**config.mk**
```make
export PLATFORM = asap7
export DESIGN_NAME = frequency_readout_flat
export DESIGN_NICKNAME = d
export VERILOG_FILES = /design/src/rtl/frequency_readout_if.sv /design/src/rtl/frequency_readout.sv /design/src/flat_wrapper.sv
export SDC_FILE = /design/constraint.sdc
export NUM_CORES = 1
export LEC_CHECK = 0
export BUFFER_PORTS_ARGS = -buffer_cell BUFx2_ASAP7_75t_R
export CORE_MARGIN = 1.2
export CORE_UTILIZATION = 30
export CORNER = WC
export DETAILED_ROUTE_END_ITERATION = 12
export PLACE_DENSITY = 0.54
export SYNTH_ARGS = -nofsm -noshare
export SYNTH_HDL_FRONTEND = slang
export SYNTH_SLANG_ARGS = --single-unit
export TNS_END_PERCENT = 20
```
**constraint.sdc**
```tcl
# times in ps, capacitances in fF
create_clock -name clk_i -period 1100 [get_ports clk_i]
set_input_delay 165 -clock clk_i [delete_from_list [all_inputs] [get_ports clk_i]]
set_output_delay 165 -clock clk_i [all_outputs]
set_load 5 [all_outputs]
```
**src/rtl/frequency_readout_if.sv**
```systemverilog
// Result channel of the frequency readout: averaged period plus timeout qualifier
// on a valid/ready handshake toward the row/column readout mux.
interface frequency_readout_if #(
    parameter int COUNT_WIDTH = 16
);
    logic [COUNT_WIDTH-1:0] data;
    logic                   valid;
    logic                   ready;
    logic                   timeout_flag;

    modport master (
        output data,
        output valid,
        output timeout_flag,
        input  ready
    );

    modport slave (
        input  data,
        input  valid,
        input  timeout_flag,
        output ready
    );
endinterface

```
**src/rtl/frequency_readout.sv**
```systemverilog
// Measures the period of an asynchronous square wave in clk cycles, averaged over
// 2**AVG_LOG2 periods, with stall timeout and a single-entry output register.
module frequency_readout #(
    parameter int COUNT_WIDTH    = 16,
    parameter int AVG_LOG2       = 2,
    parameter int TIMEOUT_CYCLES = 65000,
    parameter int SYNC_STAGES    = 2
) (
    input  logic                clk_i,
    input  logic                rst_n_i,
    input  logic                clear_i,
    input  logic                freq_i,
    frequency_readout_if.master out_if,
    output logic                overrun_o,
    output logic                busy_o
);

    localparam int ACC_W = COUNT_WIDTH + AVG_LOG2;
    localparam int N_W   = (AVG_LOG2 > 0) ? AVG_LOG2 : 1;

    localparam logic [COUNT_WIDTH-1:0] TIMEOUT_VAL = COUNT_WIDTH'(TIMEOUT_CYCLES);
    localparam logic [COUNT_WIDTH-1:0] COUNT_MAX   = '1;
    localparam logic [N_W-1:0]         N_LAST      = N_W'((1 << AVG_LOG2) - 1);

    typedef enum logic [0:0] {
        ST_IDLE    = 1'b0,
        ST_MEASURE = 1'b1
    } state_t;

    // ------------------------------------------------------------------
    // Input synchroniser and rising-edge detect
    // ------------------------------------------------------------------
    logic [SYNC_STAGES-1:0] sync_q;
    logic                   delay_q;
    logic                   rise;

    always_ff @(posedge clk_i or negedge rst_n_i) begin
        if (!rst_n_i) begin
            sync_q[0] <= 1'b0;
        end else begin
            sync_q[0] <= freq_i;
        end
    end

    for (genvar gi = 1; gi < SYNC_STAGES; gi++) begin : g_sync
        always_ff @(posedge clk_i or negedge rst_n_i) begin
            if (!rst_n_i) begin
                sync_q[gi] <= 1'b0;
            end else begin
                sync_q[gi] <= sync_q[gi-1];
            end
        end
    end

    always_ff @(posedge clk_i or negedge rst_n_i) begin
        if (!rst_n_i) begin
            delay_q <= 1'b0;
        end else begin
            delay_q <= sync_q[SYNC_STAGES-1];
        end
    end

    assign rise = sync_q[SYNC_STAGES-1] & ~delay_q;

    // ------------------------------------------------------------------
    // Measurement FSM
    // ------------------------------------------------------------------
    state_t                 state_q;
    logic                   busy_q;
    logic [COUNT_WIDTH-1:0] counter_q;
    logic [ACC_W-1:0]       acc_q;
    logic [N_W-1:0]         n_q;
    logic                   res_valid_q;
    logic [COUNT_WIDTH-1:0] res_data_q;
    logic                   res_timeout_q;

    logic [ACC_W-1:0]       sum_d;
    logic [COUNT_WIDTH-1:0] avg_d;
    logic                   last_period;

    // Accumulator is wide enough to hold 2**AVG_LOG2 saturated periods.
    assign sum_d       = acc_q + ACC_W'(counter_q);
    assign avg_d       = sum_d[ACC_W-1:AVG_LOG2];
    assign last_period = (n_q == N_LAST);

    always_ff @(posedge clk_i or negedge rst_n_i) begin
        if (!rst_n_i) begin
            state_q       <= ST_IDLE;
            busy_q        <= 1'b0;
            counter_q     <= '0;
            acc_q         <= '0;
            n_q           <= '0;
            res_valid_q   <= 1'b0;
            res_data_q    <= '0;
            res_timeout_q <= 1'b0;
        end else if (clear_i) begin
            state_q     <= ST_IDLE;
            busy_q      <= 1'b0;
            counter_q   <= '0;
            acc_q       <= '0;
            n_q         <= '0;
            res_valid_q <= 1'b0;
        end else begin
            res_valid_q <= 1'b0;
            case (state_q)
                ST_IDLE: begin
                    counter_q <= '0;
                    acc_q     <= '0;
                    n_q       <= '0;
                    if (rise) begin
                        state_q   <= ST_MEASURE;
                        busy_q    <= 1'b1;
                        counter_q <= COUNT_WIDTH'(1);
                    end
                end
                ST_MEASURE: begin
                    if (rise) begin
                        // The edge that closes this period also opens the next one.
                        counter_q <= COUNT_WIDTH'(1);
                        if (last_period) begin
                            res_valid_q   <= 1'b1;
                            res_data_q    <= avg_d;
                            res_timeout_q <= 1'b0;
                            acc_q         <= '0;
                            n_q           <= '0;
                        end else begin
                            acc_q <= sum_d;
                            n_q   <= n_q + N_W'(1);
                        end
                    end else if (counter_q == TIMEOUT_VAL) begin
                        res_valid_q   <= 1'b1;
                        res_data_q    <= '1;
                        res_timeout_q <= 1'b1;
                        state_q       <= ST_IDLE;
                        busy_q        <= 1'b0;
                        counter_q     <= '0;
                        acc_q         <= '0;
                        n_q           <= '0;
                    end else if (counter_q != COUNT_MAX) begin
                        counter_q <= counter_q + COUNT_WIDTH'(1);
                    end
                end
                default: begin
                    state_q <= ST_IDLE;
                    busy_q  <= 1'b0;
                end
            endcase
        end
    end

    assign busy_o = busy_q;

    // ------------------------------------------------------------------
    // Single-entry output register with overrun detection
    // ------------------------------------------------------------------
    logic                   valid_q;
    logic [COUNT_WIDTH-1:0] data_q;
    logic                   timeout_q;
    logic                   overrun_q;

    always_ff @(posedge clk_i or negedge rst_n_i) begin
        if (!rst_n_i) begin
            valid_q   <= 1'b0;
            data_q    <= '0;
            timeout_q <= 1'b0;
            overrun_q <= 1'b0;
        end else if (clear_i) begin
            valid_q   <= 1'b0;
            timeout_q <= 1'b0;
            overrun_q <= 1'b0;
        end else if (res_valid_q) begin
            // A held result is never overwritten; the newcomer is dropped instead.
            if (!valid_q || out_if.ready) begin
                valid_q   <= 1'b1;
                data_q    <= res_data_q;
                timeout_q <= res_timeout_q;
            end else begin
                overrun_q <= 1'b1;
            end
        end else if (valid_q && out_if.ready) begin
            valid_q <= 1'b0;
        end
    end

    assign out_if.valid        = valid_q;
    assign out_if.data         = data_q;
    assign out_if.timeout_flag = timeout_q;
    assign overrun_o           = overrun_q;

endmodule
```
**src/flat_wrapper.sv**
```systemverilog
// flat-port wrapper written by rule: the top's interface ports become plain ports
module frequency_readout_flat 
#(
    parameter int COUNT_WIDTH    = 16,
    parameter int AVG_LOG2       = 2,
    parameter int TIMEOUT_CYCLES = 65000,
    parameter int SYNC_STAGES    = 2
)
  (clk_i, rst_n_i, clear_i, freq_i, overrun_o, busy_o, out_if_data, out_if_valid, out_if_timeout_flag, out_if_ready);
  frequency_readout_if #(.COUNT_WIDTH(COUNT_WIDTH)) out_if_i ();
  input  logic clk_i;
  input  logic rst_n_i;
  input  logic clear_i;
  input  logic freq_i;
  output logic overrun_o;
  output logic busy_o;
  output wire logic [$bits(out_if_i.data)-1:0] out_if_data;
  output wire logic [$bits(out_if_i.valid)-1:0] out_if_valid;
  output wire logic [$bits(out_if_i.timeout_flag)-1:0] out_if_timeout_flag;
  input wire logic [$bits(out_if_i.ready)-1:0] out_if_ready;
  assign out_if_data = out_if_i.data;
  assign out_if_valid = out_if_i.valid;
  assign out_if_timeout_flag = out_if_i.timeout_flag;
  assign out_if_i.ready = out_if_ready;
  frequency_readout #(.COUNT_WIDTH(COUNT_WIDTH), .AVG_LOG2(AVG_LOG2), .TIMEOUT_CYCLES(TIMEOUT_CYCLES), .SYNC_STAGES(SYNC_STAGES)) u_core (.clk_i(clk_i), .rst_n_i(rst_n_i), .clear_i(clear_i), .freq_i(freq_i), .out_if(out_if_i), .overrun_o(overrun_o), .busy_o(busy_o));
endmodule
```
; After elaboration in Yosys (flattened, before gate mapping)
; Cells that the tools add are included.
[classes]
add_sub_neg = 3
n_eq_ne = 11
n_mux = 47
n_bitwise = 4
n_reduce_logical = 13
[ops]
columns = cell, n
row1 = 16-bit 2-to-1 mux, 7
row2 = 18-bit 2-to-1 mux, 4
row3 = 18-bit one-hot mux with 2 select lines, 1
row4 = 16-bit one-hot mux with 2 select lines, 1
row5 = 1-bit 2-to-1 mux, 27
row6 = 18-bit by 16-bit adder with 18-bit output, 1
row7 = "16-bit by 1-bit adder with 16-bit output, second input constant", 1
row8 = "16-bit equality test, second input constant", 1
row9 = "16-bit inequality test, second input constant", 1
row10 = "3-bit inequality test, second input constant", 3
row11 = 2-bit 2-to-1 mux, 4
row12 = 2-bit AND reduction, 3
row13 = 3-bit AND reduction, 2
row14 = 2-bit nonzero test, 3
row15 = "5-bit by 4-bit inequality test with 1-bit output, second input constant", 1
row16 = "2-bit inequality test, second input constant", 2
row17 = "4-bit by 3-bit inequality test with 1-bit output, second input constant", 1
row18 = 1-bit one-hot mux with 2 select lines, 2
row19 = 2-bit one-hot mux with 2 select lines, 1
row20 = 4-bit AND reduction, 1
row21 = "3-bit by 2-bit inequality test with 1-bit output, second input constant", 1
row22 = 1-bit inverter, 3
row23 = 3-bit nonzero test, 1
row24 = "2-bit by 1-bit adder with 2-bit output, second input constant", 1
row25 = 5 further kinds, 5
[totals]
register_bits = 78
input_bits = 5
wordCells = 93

; Logic depth before layout (Yosys ltp)
; Gate-level depths: netlist (run 1).
[logic_depth]
depth_word = 6
mapped_depth = 11
mapped_depth_nobuf = 8

; Worst setup path before layout (run 1)
; Ideal clock, no wire load.
[synth_path]
path_kind = flip-flop to flip-flop
from = register u_core.counter_q[0]
to = register u_core.res_data_q[14]
setup_time_ps = 39.6
arrival_time_ps = 501.3
required_time_ps = 1060.4
slack_ps = 559.1
path_stages_with_launch = 12
cell_sequence = DFFASRHQNx1 -> BUFx3 -> NOR2x1 -> FAx1 -> MAJx2 -> OAI21x1 -> AO221x1 -> BUFx3 -> AO221x1 -> BUFx3 -> XNOR2x2 -> AOI22x1
[synth_between]
elab_chain_cells = 3
[synth_rtl]
columns = element, line_no
row1 = start: declaration, frequency_readout.sv:70  ; logic [COUNT_WIDTH-1:0] counter_q;
row2 = start signal: assignment, frequency_readout.sv:140  ; counter_q <= counter_q + COUNT_WIDTH'(1);
row3 = 18-bit by 16-bit adder with 18-bit output or 16-bit equality test (tied branches), "frequency_readout.sv:82, frequency_readout.sv:130"
row4 = 16-bit 2-to-1 mux or 2-bit nonzero test (tied branches), --
row5 = 16-bit 2-to-1 mux or 4-bit AND reduction (tied branches), --
row6 = end signal: assignment, frequency_readout.sv:122  ; res_data_q <= avg_d;
row7 = end: declaration, frequency_readout.sv:74  ; logic [COUNT_WIDTH-1:0] res_data_q;
; Several ways; a longest one is shown, not always the timed one. The select of a mux whose other input is x is not followed.
; A chain may end at the register's enable or synchronous reset.

; Final worst setup path (run 1)
[layout_path]
from = register u_core.counter_q[1]
to = register u_core.res_data_q[14]
; Same word-level chain as after synthesis.

==> run_summary.xml, run 1 <==
<?xml version="1.0" encoding="UTF-8"?>
<metrics>
  <group name="logic_synthesis">
    <metric name="ffs_w_async_s_r_synth" unit="">1.000</metric>
    <metric name="yosys_warnings" unit="">1</metric>
    <metric name="largest_area_contributor_in_the_synthesized_netlist" unit="">DFFASRHQNx1</metric>
    <metric name="synth_area" unit="um^2">72.48</metric>
    <metric name="synth_commonest_cells" unit="">78 x DFFASRHQNx1, 48 x INVx1, 36 x NAND2x1</metric>
    <metric name="synthMostInstantiatedCell" unit="">DFFASRHQNx1</metric>
    <metric name="synthTopCellsByArea" unit="">DFFASRHQNx1 41%, XOR2x2 4.9%, NAND2x1 4.3%, OA21x2 3.9%, OAI21x1 3.7%</metric>
    <metric name="netlist-cell-type-count" unit="">45</metric>
    <metric name="syn-instance-count" unit="">489</metric>
    <metric name="postSynthAreaPerCell" unit="um^2">0.1482</metric>
    <metric name="netlist.area_leader.share" unit="">0.4080</metric>
    <metric name="synth-seq-cells" unit="">78</metric>
    <metric name="synth.yosys.seq_area_share" unit="">0.4080</metric>
    <metric name="synth_ff_type" unit="">DFFASRHQNx1</metric>
  </group>
  <group name="critical_path">
    <metric name="cp_common_cell" unit="">AO221x1</metric>
    <metric name="timing.critical_path.fanout_max" unit="">7</metric>
    <metric name="critical_path.slowest_cell" unit="">DFFASRHQNx1</metric>
    <metric name="timing.critical_path.cells" unit="">INVx1 &gt; FAx1 &gt; MAJx2 &gt; OAI21x1 &gt; AO221x1 &gt; AO221x1 &gt; XNOR2x2 &gt; AOI22x1</metric>
    <metric name="required" unit="ps">1156</metric>
    <metric name="worstSetupEndpointType" unit="">flip-flop</metric>
    <metric name="path_buf_inv" unit="">1</metric>
    <metric name="critPathMaxStageDelay" unit="ps">132</metric>
    <metric name="worst_setup_start_kind" unit="">flip-flop</metric>
    <metric name="critPathTopFamily" unit="">compound AO/OA/AOI/OAI gates</metric>
    <metric name="worst-setup-path-type" unit="">reg -&gt; reg</metric>
    <metric name="cp_data_arrival_time" unit="ps">683</metric>
  </group>
  <group name="cts">
    <metric name="cts_num_sinks" unit="">78</metric>
    <metric name="cts_tree" unit="">done</metric>
    <metric name="cts.repair_timing.setup_buffer_count" unit="">0</metric>
    <metric name="maximum_level_of_the_cts_h_tree" unit="">3</metric>
    <metric name="maximum_buffer_depth_of_the_clock_tree" unit="">2</metric>
    <metric name="cts.reportedPaths.clkPinSlew" unit="ps">36</metric>
    <metric name="clkLatencyLatePin" unit="ps">93</metric>
    <metric name="cts_hold_repair.buffers" unit="">0</metric>
    <metric name="cts_repair_resize_count" unit="">0</metric>
    <metric name="cts.root.buffer_cell" unit="">BUFx4</metric>
    <metric name="cts-buffers-inserted" unit="">9</metric>
  </group>
  <group name="power_and_ir_drop">
    <metric name="lkg_pwr" unit="uW">0.8147</metric>
    <metric name="irDropWorstVdd" unit="mV">0.5135</metric>
    <metric name="power_density" unit="nW/um^2">1265</metric>
  </group>
  <group name="floorplan">
    <metric name="ioPinCount" unit="">25</metric>
    <metric name="initial_core_util" unit="">0.3039</metric>
    <metric name="floorplan.die_area" unit="um^2">322.0</metric>
    <metric name="fp.dieH" unit="um">17.94</metric>
    <metric name="rows" unit="">57</metric>
    <metric name="design.core.area" unit="um^2">238.5</metric>
    <metric name="die_width" unit="um">17.94</metric>
  </group>
  <group name="global_route">
    <metric name="grt_start_max_net_pins" unit="">42</metric>
    <metric name="first_global_vias" unit="">4153</metric>
    <metric name="grt_overflow" unit="">0</metric>
    <metric name="grt_first_pass_wirelength" unit="um">2138</metric>
    <metric name="grt_use_total" unit="">0.05103</metric>
  </group>
  <group name="cells_and_area">
    <metric name="fillCellCount" unit="">1101</metric>
    <metric name="layout.cell_area.non_filler" unit="um^2">78.64</metric>
    <metric name="area_growth" unit="%">8.510</metric>
    <metric name="antenna_cells" unit="">0</metric>
    <metric name="finalNetCount" unit="">571</metric>
    <metric name="drive_above_1_share" unit="">0.2857</metric>
    <metric name="layout.core_utilization" unit="">0.3297</metric>
  </group>
  <group name="sta">
    <metric name="period_minus_slack" unit="ps">626.7</metric>
    <metric name="setup_viol" unit="">0</metric>
    <metric name="slew-limit-headroom" unit="">0.3143</metric>
    <metric name="tightest_slew" unit="ps">219.4</metric>
    <metric name="setup_repair_after_global_routing_missed_its_margin" unit="">no</metric>
    <metric name="finalSetupTns" unit="ps">0</metric>
    <metric name="final-hold-violation-count" unit="">0</metric>
    <metric name="drv_slew" unit="">0</metric>
    <metric name="timing.fmax" unit="GHz">1.596</metric>
    <metric name="skew" unit="ps">6.516</metric>
    <metric name="final_min_period_over_clock_period" unit="">0.5698</metric>
  </group>
  <group name="route">
    <metric name="detailedRoute.firstPassIterationCount" unit="">4</metric>
    <metric name="drtAntennaViolNets" unit="">0</metric>
    <metric name="postRouteWirelength" unit="um">1328</metric>
    <metric name="routed-wl-m3" unit="um">643</metric>
    <metric name="drc" unit="">0</metric>
    <metric name="drt_iter0_drc" unit="">100</metric>
    <metric name="drt-m2-wl" unit="um">576</metric>
    <metric name="via_per_inst" unit="">6.800</metric>
    <metric name="route.top_layer_used" unit="">M5</metric>
    <metric name="post_drt_wl_per_cell" unit="um">1.950</metric>
    <metric name="route.m4.wl" unit="um">81</metric>
    <metric name="via_count" unit="">4631</metric>
  </group>
  <group name="run_status">
    <metric name="outcome" unit="">finished clean</metric>
  </group>
  <group name="placed_design">
    <metric name="routability_driven_placement_congestion_ratio" unit="">0.5499</metric>
    <metric name="io_buffers" unit="">24</metric>
    <metric name="place_area" unit="um^2">77.20</metric>
    <metric name="dp_hpwl" unit="um">973</metric>
  </group>
  <group name="job">
    <metric name="cap_violations" unit="">0</metric>
  </group>
  <group name="hold_path">
    <metric name="min_path_type" unit="">reg -&gt; reg</metric>
  </group>
</metrics>
==> stage by stage <==
stage               worst slack (ps)  hold WS, ps  total power, uW  cells
finish                         473.3        67.55            99.46    681
global route                   448.4        58.15            103.6    681
CTS                            471.2        63.87            100.6    681
detailed placement             478.5        67.97            61.23    668
global placement               490.5        67.53            61.16    668
floorplan                      559.1        67.23            57.85    566
==> layout make-up <==
class,count,area [um^2],share of cell area
repair buffers,28,2.070,0.02633
tie cells,78,3.412,0.04338
multi-input cells,322,36.73,0.4670
clock inverters,1,0.07290,0.0009270
flip-flops and latches,78,29.57,0.3760
well taps,114,3.324,0.04227
clock buffers,12,1.371,0.01743
inverters,48,2.100,0.02670
==> kinds of logic after synthesis <==
group | Yosys count | synth area share
compound gates | 134 | 0.2221
xor+xnor | 36 | 0.07966
flops | 78 | 0.4080
simple gates | 144 | 0.1895
other cells | 1 | 0.0006035
buf+inv | 88 | 0.08469
fa+ha+maj | 8 | 0.01549
==> registers in the layout, summed over array words and instances (netlist names) <==
| name | count |
|---|---|
| u_core.acc_q | 18 |
| u_core.busy_o | 1 |
| u_core.counter_q | 16 |
| u_core.delay_q | 1 |
| u_core.n_q | 2 |
| u_core.out_if.data | 16 |
| u_core.out_if.timeout_flag | 1 |
| u_core.out_if.valid | 1 |
| u_core.overrun_o | 1 |
| u_core.res_data_q | 16 |
| u_core.res_timeout_q | 1 |
| u_core.res_valid_q | 1 |
| u_core.state_q | 1 |
| u_core.sync_q | 2 |
==> metal layers <==
| layer | vias to the layer above | GRT usage |
|---|---|---|
| M6 | 0 | 0 |
| M5 | 0 | 0.01541 |
| M2 | 2696 | 0.1230 |
| M4 | 25 | 0.01076 |
| M7 | - | 0 |
| M1 | 1740 | - |
| M3 | 170 | 0.1004 |
==> cell usage in the layout, fill, tap and decap left out, drive strengths merged, types with 5 or more instances in the layout <==
master	Yosys	layout
AND2	19	19
OA21	28	28
BUF	40	40
AO21	25	25
NAND2	37	37
AOI21	7	7
OR3	16	16
AND3	19	19
OAI22	6	6
XNOR2	14	14
OR4	8	8
NOR2	15	15
INV	48	49
XOR2	22	22
DFFASRHQN	78	78
OA211	9	9
OAI21	23	23
AND4	11	11
MAJ	7	7
AOI22	13	13
OR2	10	10
AO32	5	5
AOI211	9	9
TIEHI	1	78
==> where the power goes <==
part           total, uW  switching (uW)  internal (uW)
Sequential          47.2            1.08           46.0
Combinational       12.6            8.12           3.84
Clock               39.6            21.7           17.9
Total               99.5            30.9           67.7
==> path summary, 6_finish.rpt <==
check                                             endpoint           startpoint  cells past startpoint  slack [ps]
min in group asynchronous       u_core.out_if.timeout_flag              rst_n_i                      1          97
worst max-delay path                 u_core.res_data_q[14]  u_core.counter_q[1]                      8         473
worst min register to register            u_core.sync_q[1]     u_core.sync_q[0]                      1          68
worst max register to register       u_core.res_data_q[14]  u_core.counter_q[1]                      8         473
max in group asynchronous             u_core.counter_q[15]              rst_n_i                      2         826
worst min-delay path                      u_core.sync_q[1]     u_core.sync_q[0]                      1          68
(Power assumes the default switching activity.)
==> run 2: changes to the inputs <==
clock period = 590 ps   (was 1100 ps; I/O delays follow)
==> run 2 against run 1 <==
Compared with the run above:
- register-to-register slack lost 430 ps
- critical path depth shrank 2
- non-clock buffer count grew 26
- final cell count grew 4.3%
- power grew 95%
- design area grew 3.1%
- die area is the same
- highest routed layer unchanged
==> run_summary.xml, run 2 (same netlist as run 1, synthesis figures left out) <==
<?xml version="1.0" encoding="UTF-8"?>
<metrics>
  <group name="critical_path">
    <metric name="critPathMaxStageDelay" unit="ps">137</metric>
    <metric name="timing.critical_path.cells" unit="">XOR2x2 &gt; AND4x1 &gt; AO221x1 &gt; AO221x1 &gt; XNOR2x2 &gt; AOI22x1</metric>
    <metric name="worst-r2r-cell-count" unit="">6</metric>
    <metric name="worstSetupEndpointType" unit="">flip-flop</metric>
    <metric name="required" unit="ps">652</metric>
    <metric name="setup.worst_path.end" unit="">u_core.res_data_q[14]</metric>
    <metric name="cp_common_cell" unit="">AO221x1</metric>
    <metric name="worstReg2RegEnd" unit="">u_core.res_data_q[14]</metric>
    <metric name="critical_path_cell_count" unit="">6</metric>
    <metric name="worstSetupStartpoint" unit="">u_core.counter_q[12]</metric>
    <metric name="critPathTopFamily" unit="">compound AO/OA/AOI/OAI gates</metric>
    <metric name="worst-setup-path-type" unit="">reg -&gt; reg</metric>
    <metric name="timing.critical_path.fanout_max" unit="">7</metric>
    <metric name="critical_path.slowest_cell" unit="">DFFASRHQNx1</metric>
    <metric name="worst_setup_start_kind" unit="">flip-flop</metric>
    <metric name="path_buf_inv" unit="">0</metric>
    <metric name="worst_r2r_startpoint" unit="">u_core.counter_q[12]</metric>
    <metric name="r2r_slack" unit="ps">42</metric>
    <metric name="cp_data_arrival_time" unit="ps">610</metric>
  </group>
  <group name="cts">
    <metric name="cts_tree" unit="">done</metric>
    <metric name="cts-buffers-inserted" unit="">9</metric>
    <metric name="cts.repair_timing.setup_buffer_count" unit="">0</metric>
    <metric name="cts_repair_resize_count" unit="">0</metric>
    <metric name="maximum_level_of_the_cts_h_tree" unit="">3</metric>
    <metric name="cts.reportedPaths.clkPinSlew" unit="ps">42</metric>
    <metric name="cts_hold_repair.buffers" unit="">1</metric>
    <metric name="maximum_buffer_depth_of_the_clock_tree" unit="">2</metric>
    <metric name="cts_num_sinks" unit="">78</metric>
    <metric name="cts.root.buffer_cell" unit="">BUFx4</metric>
    <metric name="clkLatencyLatePin" unit="ps">96</metric>
  </group>
  <group name="route">
    <metric name="via_count" unit="">4740</metric>
    <metric name="drtAntennaViolNets" unit="">0</metric>
    <metric name="via_per_inst" unit="">6.676</metric>
    <metric name="drt_iter0_drc" unit="">83</metric>
    <metric name="postRouteWirelength" unit="um">1374</metric>
    <metric name="drc" unit="">0</metric>
    <metric name="detailedRoute.firstPassIterationCount" unit="">3</metric>
    <metric name="post_drt_wl_per_cell" unit="um">1.935</metric>
  </group>
  <group name="sta">
    <metric name="setup_viol" unit="">0</metric>
    <metric name="final-hold-violation-count" unit="">0</metric>
    <metric name="drv_slew" unit="">0</metric>
    <metric name="timing.fmax" unit="GHz">1.825</metric>
    <metric name="setup_repair_after_global_routing_missed_its_margin" unit="">no</metric>
    <metric name="finalSetupTns" unit="ps">0</metric>
    <metric name="slew-limit-headroom" unit="">0.3216</metric>
    <metric name="period_minus_slack" unit="ps">547.9</metric>
    <metric name="tightest_slew" unit="ps">217.1</metric>
    <metric name="final_min_period_over_clock_period" unit="">0.9286</metric>
    <metric name="skew" unit="ps">7.623</metric>
  </group>
  <group name="floorplan">
    <metric name="ioPinCount" unit="">25</metric>
    <metric name="die_width" unit="um">17.94</metric>
    <metric name="initial_core_util" unit="">0.3039</metric>
    <metric name="floorplan.die_area" unit="um^2">322.0</metric>
    <metric name="rows" unit="">57</metric>
    <metric name="fp.dieH" unit="um">17.94</metric>
    <metric name="design.core.area" unit="um^2">238.5</metric>
  </group>
  <group name="global_route">
    <metric name="grt_start_max_net_pins" unit="">46</metric>
    <metric name="grt_first_pass_wirelength" unit="um">2153</metric>
    <metric name="first_global_vias" unit="">4219</metric>
    <metric name="grt_overflow" unit="">0</metric>
    <metric name="grt_use_total" unit="">0.05245</metric>
  </group>
  <group name="cells_and_area">
    <metric name="most-common-layout-cells" unit="">78 x DFFASRHQNx1, 78 x TIEHIx1, 52 x BUFx2</metric>
    <metric name="registers.top_by_ff_count" unit="">u_core.acc_q</metric>
    <metric name="fillCellCount" unit="">1111</metric>
    <metric name="area_growth" unit="%">11.91</metric>
    <metric name="largest_register_ff_count" unit="">18</metric>
    <metric name="multiInputGateArea" unit="um^2">36.73</metric>
    <metric name="finalNetCount" unit="">597</metric>
    <metric name="drive_above_1_share" unit="">0.3205</metric>
    <metric name="antenna_cells" unit="">0</metric>
    <metric name="storage_cell_area" unit="um^2">29.57</metric>
    <metric name="layout.cells.non_filler" unit="">710</metric>
  </group>
  <group name="power_and_ir_drop">
    <metric name="lkg_pwr" unit="uW">0.8613</metric>
    <metric name="irDropWorstVdd" unit="mV">0.9881</metric>
    <metric name="power_density" unit="nW/um^2">2397</metric>
  </group>
  <group name="placed_design">
    <metric name="io_buffers" unit="">24</metric>
    <metric name="routability_driven_placement_congestion_ratio" unit="">0.5538</metric>
    <metric name="dp_hpwl" unit="um">1022</metric>
    <metric name="placedCellCount" unit="">693</metric>
  </group>
  <group name="job">
    <metric name="cap_violations" unit="">0</metric>
  </group>
  <group name="run_status">
    <metric name="outcome" unit="">finished clean</metric>
  </group>
  <group name="hold_path">
    <metric name="min_path_type" unit="">in -&gt; async</metric>
  </group>
</metrics>
## run 2: changes by cell type in the layout (fill, tap and decap cells not counted)
cell / before / now
BUFx2: 27 / 52
INVx4: 0 / 3
BUFx3: 2 / 1
BUFx5: 0 / 1
CKINVDCx5p33: 0 / 1
INVx3: 1 / 0
INVx5: 0 / 1
## run 2: how the worst min path moves through the flow
| stage | endpoint | slack, ps | depth (start not counted) |
|---|---|---|---|
| floorplan | u_core.acc_q[0] | 60 | 0 |
| CTS | u_core.overrun_o | 1 | 2 |
| global route | u_core.overrun_o | 0.05 | 2 |
| finish | u_core.out_if.data[1] | 4 | 1 |
| global placement | u_core.sync_q[1] | 68 | 1 |
| detailed placement | u_core.sync_q[1] | 69 | 1 |
## run 2: layer usage
layer,wire length (um),global-route usage,part of all wire,vias up
M6,0,0,0,0
M5,25,0.01516,0.018,0
M2,584,0.1257,0.43,2745
M3,677,0.1045,0.49,179
M4,86,0.01064,0.063,21
M1,-,-,-,1795
M7,0,0,0,-
## run 2: cell type report
type                            instances  share of cell area
Inverter                               48             0.02589
Sequential cell                        78              0.3646
Clock buffer                           11             0.01600
Multi-Input combinational cell        322              0.4528
Tap cell                              114             0.04099
Tie cell                               78             0.04206
Timing Repair Buffer                   54             0.04925
Clock inverter                          5            0.008449
## run 2: where the power goes
part           switching [uW]  leakage [uW]  internal [uW]
registers                1.85         0.172           85.5
logic                    15.7         0.659           7.43
clock network            47.6        0.0303           35.5
## run 2: stage by stage
stage	instance area (um^2)	power, uW	hold WS (ps)	util	worst slack (ps)
3_5_place_dp	79.05	114.0	68.93	0.3314	51.28
5_1_grt	81.11	201.9	0.04553	0.3401	29.38
6_report	81.11	194.4	4.408	0.3401	42.15
2_1_floorplan	75.85	107.1	60.25	-	49.08
3_3_place_gp	79.05	113.8	67.54	0.3314	55.50
4_1_cts	81.11	196.5	1.358	0.3401	44.90
==> run 3: changes to the inputs <==
CORE_ASPECT_RATIO = 0.75   (was unset)
CTS_BUF_LIST = BUFx8_ASAP7_75t_R BUFx16f_ASAP7_75t_R   (was unset)
==> run 3 against run 2 <==
Compared with the run above:
- core utilization increased by 0.23 points
- register-to-register slack improved by 4 ps
- final cell count fell by 2.3%
- critical endpoint unchanged
==> run_summary.xml, run 3 (same netlist as run 1, synthesis figures left out) <==
<?xml version="1.0" encoding="UTF-8"?>
<metrics>
  <group name="critical_path">
    <metric name="cp_common_cell" unit="">AO221x1</metric>
    <metric name="worstSetupEndpointType" unit="">flip-flop</metric>
    <metric name="worst-setup-path-type" unit="">reg -&gt; reg</metric>
    <metric name="critPathTopFamily" unit="">compound AO/OA/AOI/OAI gates</metric>
    <metric name="timing.critical_path.cells" unit="">XOR2x2 &gt; AND4x1 &gt; AO221x1 &gt; AO221x1 &gt; XNOR2x2 &gt; AOI22x1</metric>
    <metric name="cp_data_arrival_time" unit="ps">586</metric>
    <metric name="worst_r2r_startpoint" unit="">u_core.counter_q[13]</metric>
    <metric name="critical_path.slowest_cell" unit="">DFFASRHQNx1</metric>
    <metric name="r2r_slack" unit="ps">46</metric>
    <metric name="timing.critical_path.fanout_max" unit="">7</metric>
    <metric name="critical_path_cell_count" unit="">6</metric>
    <metric name="worstReg2RegEnd" unit="">u_core.res_data_q[14]</metric>
    <metric name="critPathMaxStageDelay" unit="ps">127</metric>
    <metric name="worst-r2r-cell-count" unit="">6</metric>
    <metric name="path_buf_inv" unit="">0</metric>
    <metric name="worst_setup_start_kind" unit="">flip-flop</metric>
    <metric name="required" unit="ps">632</metric>
  </group>
  <group name="floorplan">
    <metric name="initial_core_util" unit="">0.3065</metric>
    <metric name="die_width" unit="um">20.35</metric>
    <metric name="rows" unit="">49</metric>
    <metric name="fp.dieH" unit="um">15.86</metric>
    <metric name="design.core.area" unit="um^2">236.5</metric>
    <metric name="ioPinCount" unit="">25</metric>
    <metric name="floorplan.die_area" unit="um^2">322.7</metric>
  </group>
  <group name="placed_design">
    <metric name="routability_driven_placement_congestion_ratio" unit="">0.5640</metric>
    <metric name="place_area" unit="um^2">78.76</metric>
    <metric name="io_buffers" unit="">24</metric>
    <metric name="dp_hpwl" unit="um">1104</metric>
  </group>
  <group name="cells_and_area">
    <metric name="layout.cell_area.non_filler" unit="um^2">80.95</metric>
    <metric name="multiInputGateArea" unit="um^2">36.74</metric>
    <metric name="most-common-layout-cells" unit="">78 x DFFASRHQNx1, 78 x TIEHIx1, 51 x BUFx2</metric>
    <metric name="registers.top_by_ff_count" unit="">u_core.acc_q</metric>
    <metric name="finalNetCount" unit="">598</metric>
    <metric name="antenna_cells" unit="">0</metric>
    <metric name="fillCellCount" unit="">1085</metric>
    <metric name="drive_above_1_share" unit="">0.3221</metric>
    <metric name="storage_cell_area" unit="um^2">29.57</metric>
    <metric name="area_growth" unit="%">11.69</metric>
    <metric name="layout.core_utilization" unit="">0.3423</metric>
    <metric name="largest_register_ff_count" unit="">18</metric>
  </group>
  <group name="sta">
    <metric name="tightest_slew" unit="ps">235.2</metric>
    <metric name="timing.fmax" unit="GHz">1.837</metric>
    <metric name="final_min_period_over_clock_period" unit="">0.9224</metric>
    <metric name="finalSetupTns" unit="ps">0</metric>
    <metric name="period_minus_slack" unit="ps">544.2</metric>
    <metric name="final-hold-violation-count" unit="">0</metric>
    <metric name="setup_repair_after_global_routing_missed_its_margin" unit="">no</metric>
    <metric name="slew-limit-headroom" unit="">0.2649</metric>
    <metric name="drv_slew" unit="">0</metric>
    <metric name="setup_viol" unit="">0</metric>
    <metric name="skew" unit="ps">5.142</metric>
  </group>
  <group name="route">
    <metric name="via_per_inst" unit="">7.101</metric>
    <metric name="drtAntennaViolNets" unit="">0</metric>
    <metric name="detailedRoute.firstPassIterationCount" unit="">4</metric>
    <metric name="postRouteWirelength" unit="um">1501</metric>
    <metric name="drt_iter0_drc" unit="">158</metric>
    <metric name="route.top_layer_used" unit="">M5</metric>
    <metric name="via_count" unit="">4928</metric>
    <metric name="drc" unit="">0</metric>
    <metric name="route.m4.wl" unit="um">113</metric>
    <metric name="drt-m2-wl" unit="um">698</metric>
    <metric name="routed-wl-m3" unit="um">669</metric>
    <metric name="post_drt_wl_per_cell" unit="um">2.163</metric>
  </group>
  <group name="global_route">
    <metric name="grt_use_total" unit="">0.05817</metric>
    <metric name="first_global_vias" unit="">4448</metric>
    <metric name="grt_start_max_net_pins" unit="">66</metric>
    <metric name="grt_overflow" unit="">0</metric>
    <metric name="grt_first_pass_wirelength" unit="um">2376</metric>
  </group>
  <group name="cts">
    <metric name="cts-buffers-inserted" unit="">9</metric>
    <metric name="cts_hold_repair.buffers" unit="">0</metric>
    <metric name="cts.reportedPaths.clkPinSlew" unit="ps">28</metric>
    <metric name="maximum_level_of_the_cts_h_tree" unit="">3</metric>
    <metric name="cts_tree" unit="">done</metric>
    <metric name="cts_num_sinks" unit="">78</metric>
    <metric name="maximum_buffer_depth_of_the_clock_tree" unit="">2</metric>
    <metric name="clkLatencyLatePin" unit="ps">79</metric>
    <metric name="cts.root.buffer_cell" unit="">BUFx8</metric>
  </group>
  <group name="power_and_ir_drop">
    <metric name="lkg_pwr" unit="uW">0.8765</metric>
    <metric name="irDropWorstVdd" unit="mV">0.9480</metric>
    <metric name="sequentialPowerShare" unit="">0.422</metric>
    <metric name="power_frac_clock" unit="">0.460</metric>
    <metric name="power_density" unit="nW/um^2">2569</metric>
    <metric name="p_switching" unit="uW">65.01</metric>
    <metric name="internal_power" unit="uW">142.0</metric>
    <metric name="switching_fraction" unit="">0.3127</metric>
    <metric name="combPwrFrac" unit="">0.117</metric>
  </group>
  <group name="hold_path">
    <metric name="min_path_type" unit="">in -&gt; async</metric>
  </group>
  <group name="job">
    <metric name="cap_violations" unit="">0</metric>
  </group>
  <group name="run_status">
    <metric name="outcome" unit="">finished clean</metric>
  </group>
</metrics>
-- run 3: cell count changes in the layout (fill, tap and decap cells not counted), moves of 2 or more --
cell | previous run | this run
INVx4 | 3 | 1
BUFx3 | 1 | 3
BUFx4 | 9 | 0
BUFx8 | 1 | 10
INVx3 | 0 | 3
-- run 3: power groups by stage --
stage               clock network, uW  logic (uW)  registers [uW]
global route                      101        25.9            88.0
CTS                              97.0        24.5            87.9
global placement                    0        24.3            89.8
finish                           95.7        24.4            87.8
floorplan                           0        17.2            89.9
detailed placement                  0        24.4            89.8
-- run 3: worst max-delay path by stage --
stage | from | end | slack, ps
floorplan | u_core.counter_q[0] | u_core.res_data_q[14] | 49
global placement | u_core.counter_q[11] | u_core.res_data_q[14] | 32
detailed placement | u_core.counter_q[11] | u_core.res_data_q[6] | 19
CTS | u_core.counter_q[11] | u_core.res_data_q[6] | 17
global route | u_core.counter_q[11] | u_core.res_data_q[9] | 29
finish | u_core.counter_q[13] | u_core.res_data_q[14] | 46
-- run 3: final cells by class --
| type | count | share of cell area |
|---|---|---|
| clock inverters | 5 | 0.005223 |
| multi-input cells | 322 | 0.4539 |
| tie cells | 78 | 0.04215 |
| clock buffers | 10 | 0.02161 |
| well taps | 98 | 0.03530 |
| flip-flops and latches | 78 | 0.3653 |
| repair buffers | 55 | 0.05061 |
| inverters | 48 | 0.02594 |
-- run 3: what timing repair did --
action	4_1_cts	5_1_grt
resized for setup	0	1
endpoints found under the setup margin	0	9
setup buffers	0	0
endpoints found under the hold margin	0	0
-- run 3: through the flow --
step	hold WS [ps]	std cells	worst slack [ps]	total power (uW)
4_1_cts	6.628	694	17.31	209.3
3_3_place_gp	70.15	679	31.56	114.1
2_1_floorplan	60.25	566	49.08	107.1
3_5_place_dp	72.52	679	18.57	114.3
5_1_grt	3.412	694	29.38	214.5
6_report	6.952	694	45.76	207.9
-- run 3: metal layers --
metal	GRT usage	vias up
M5	0.01127	0
M6	0	0
M3	0.1024	246
M4	0.01697	24
M7	0	-
M1	-	1796
M2	0.1543	2862
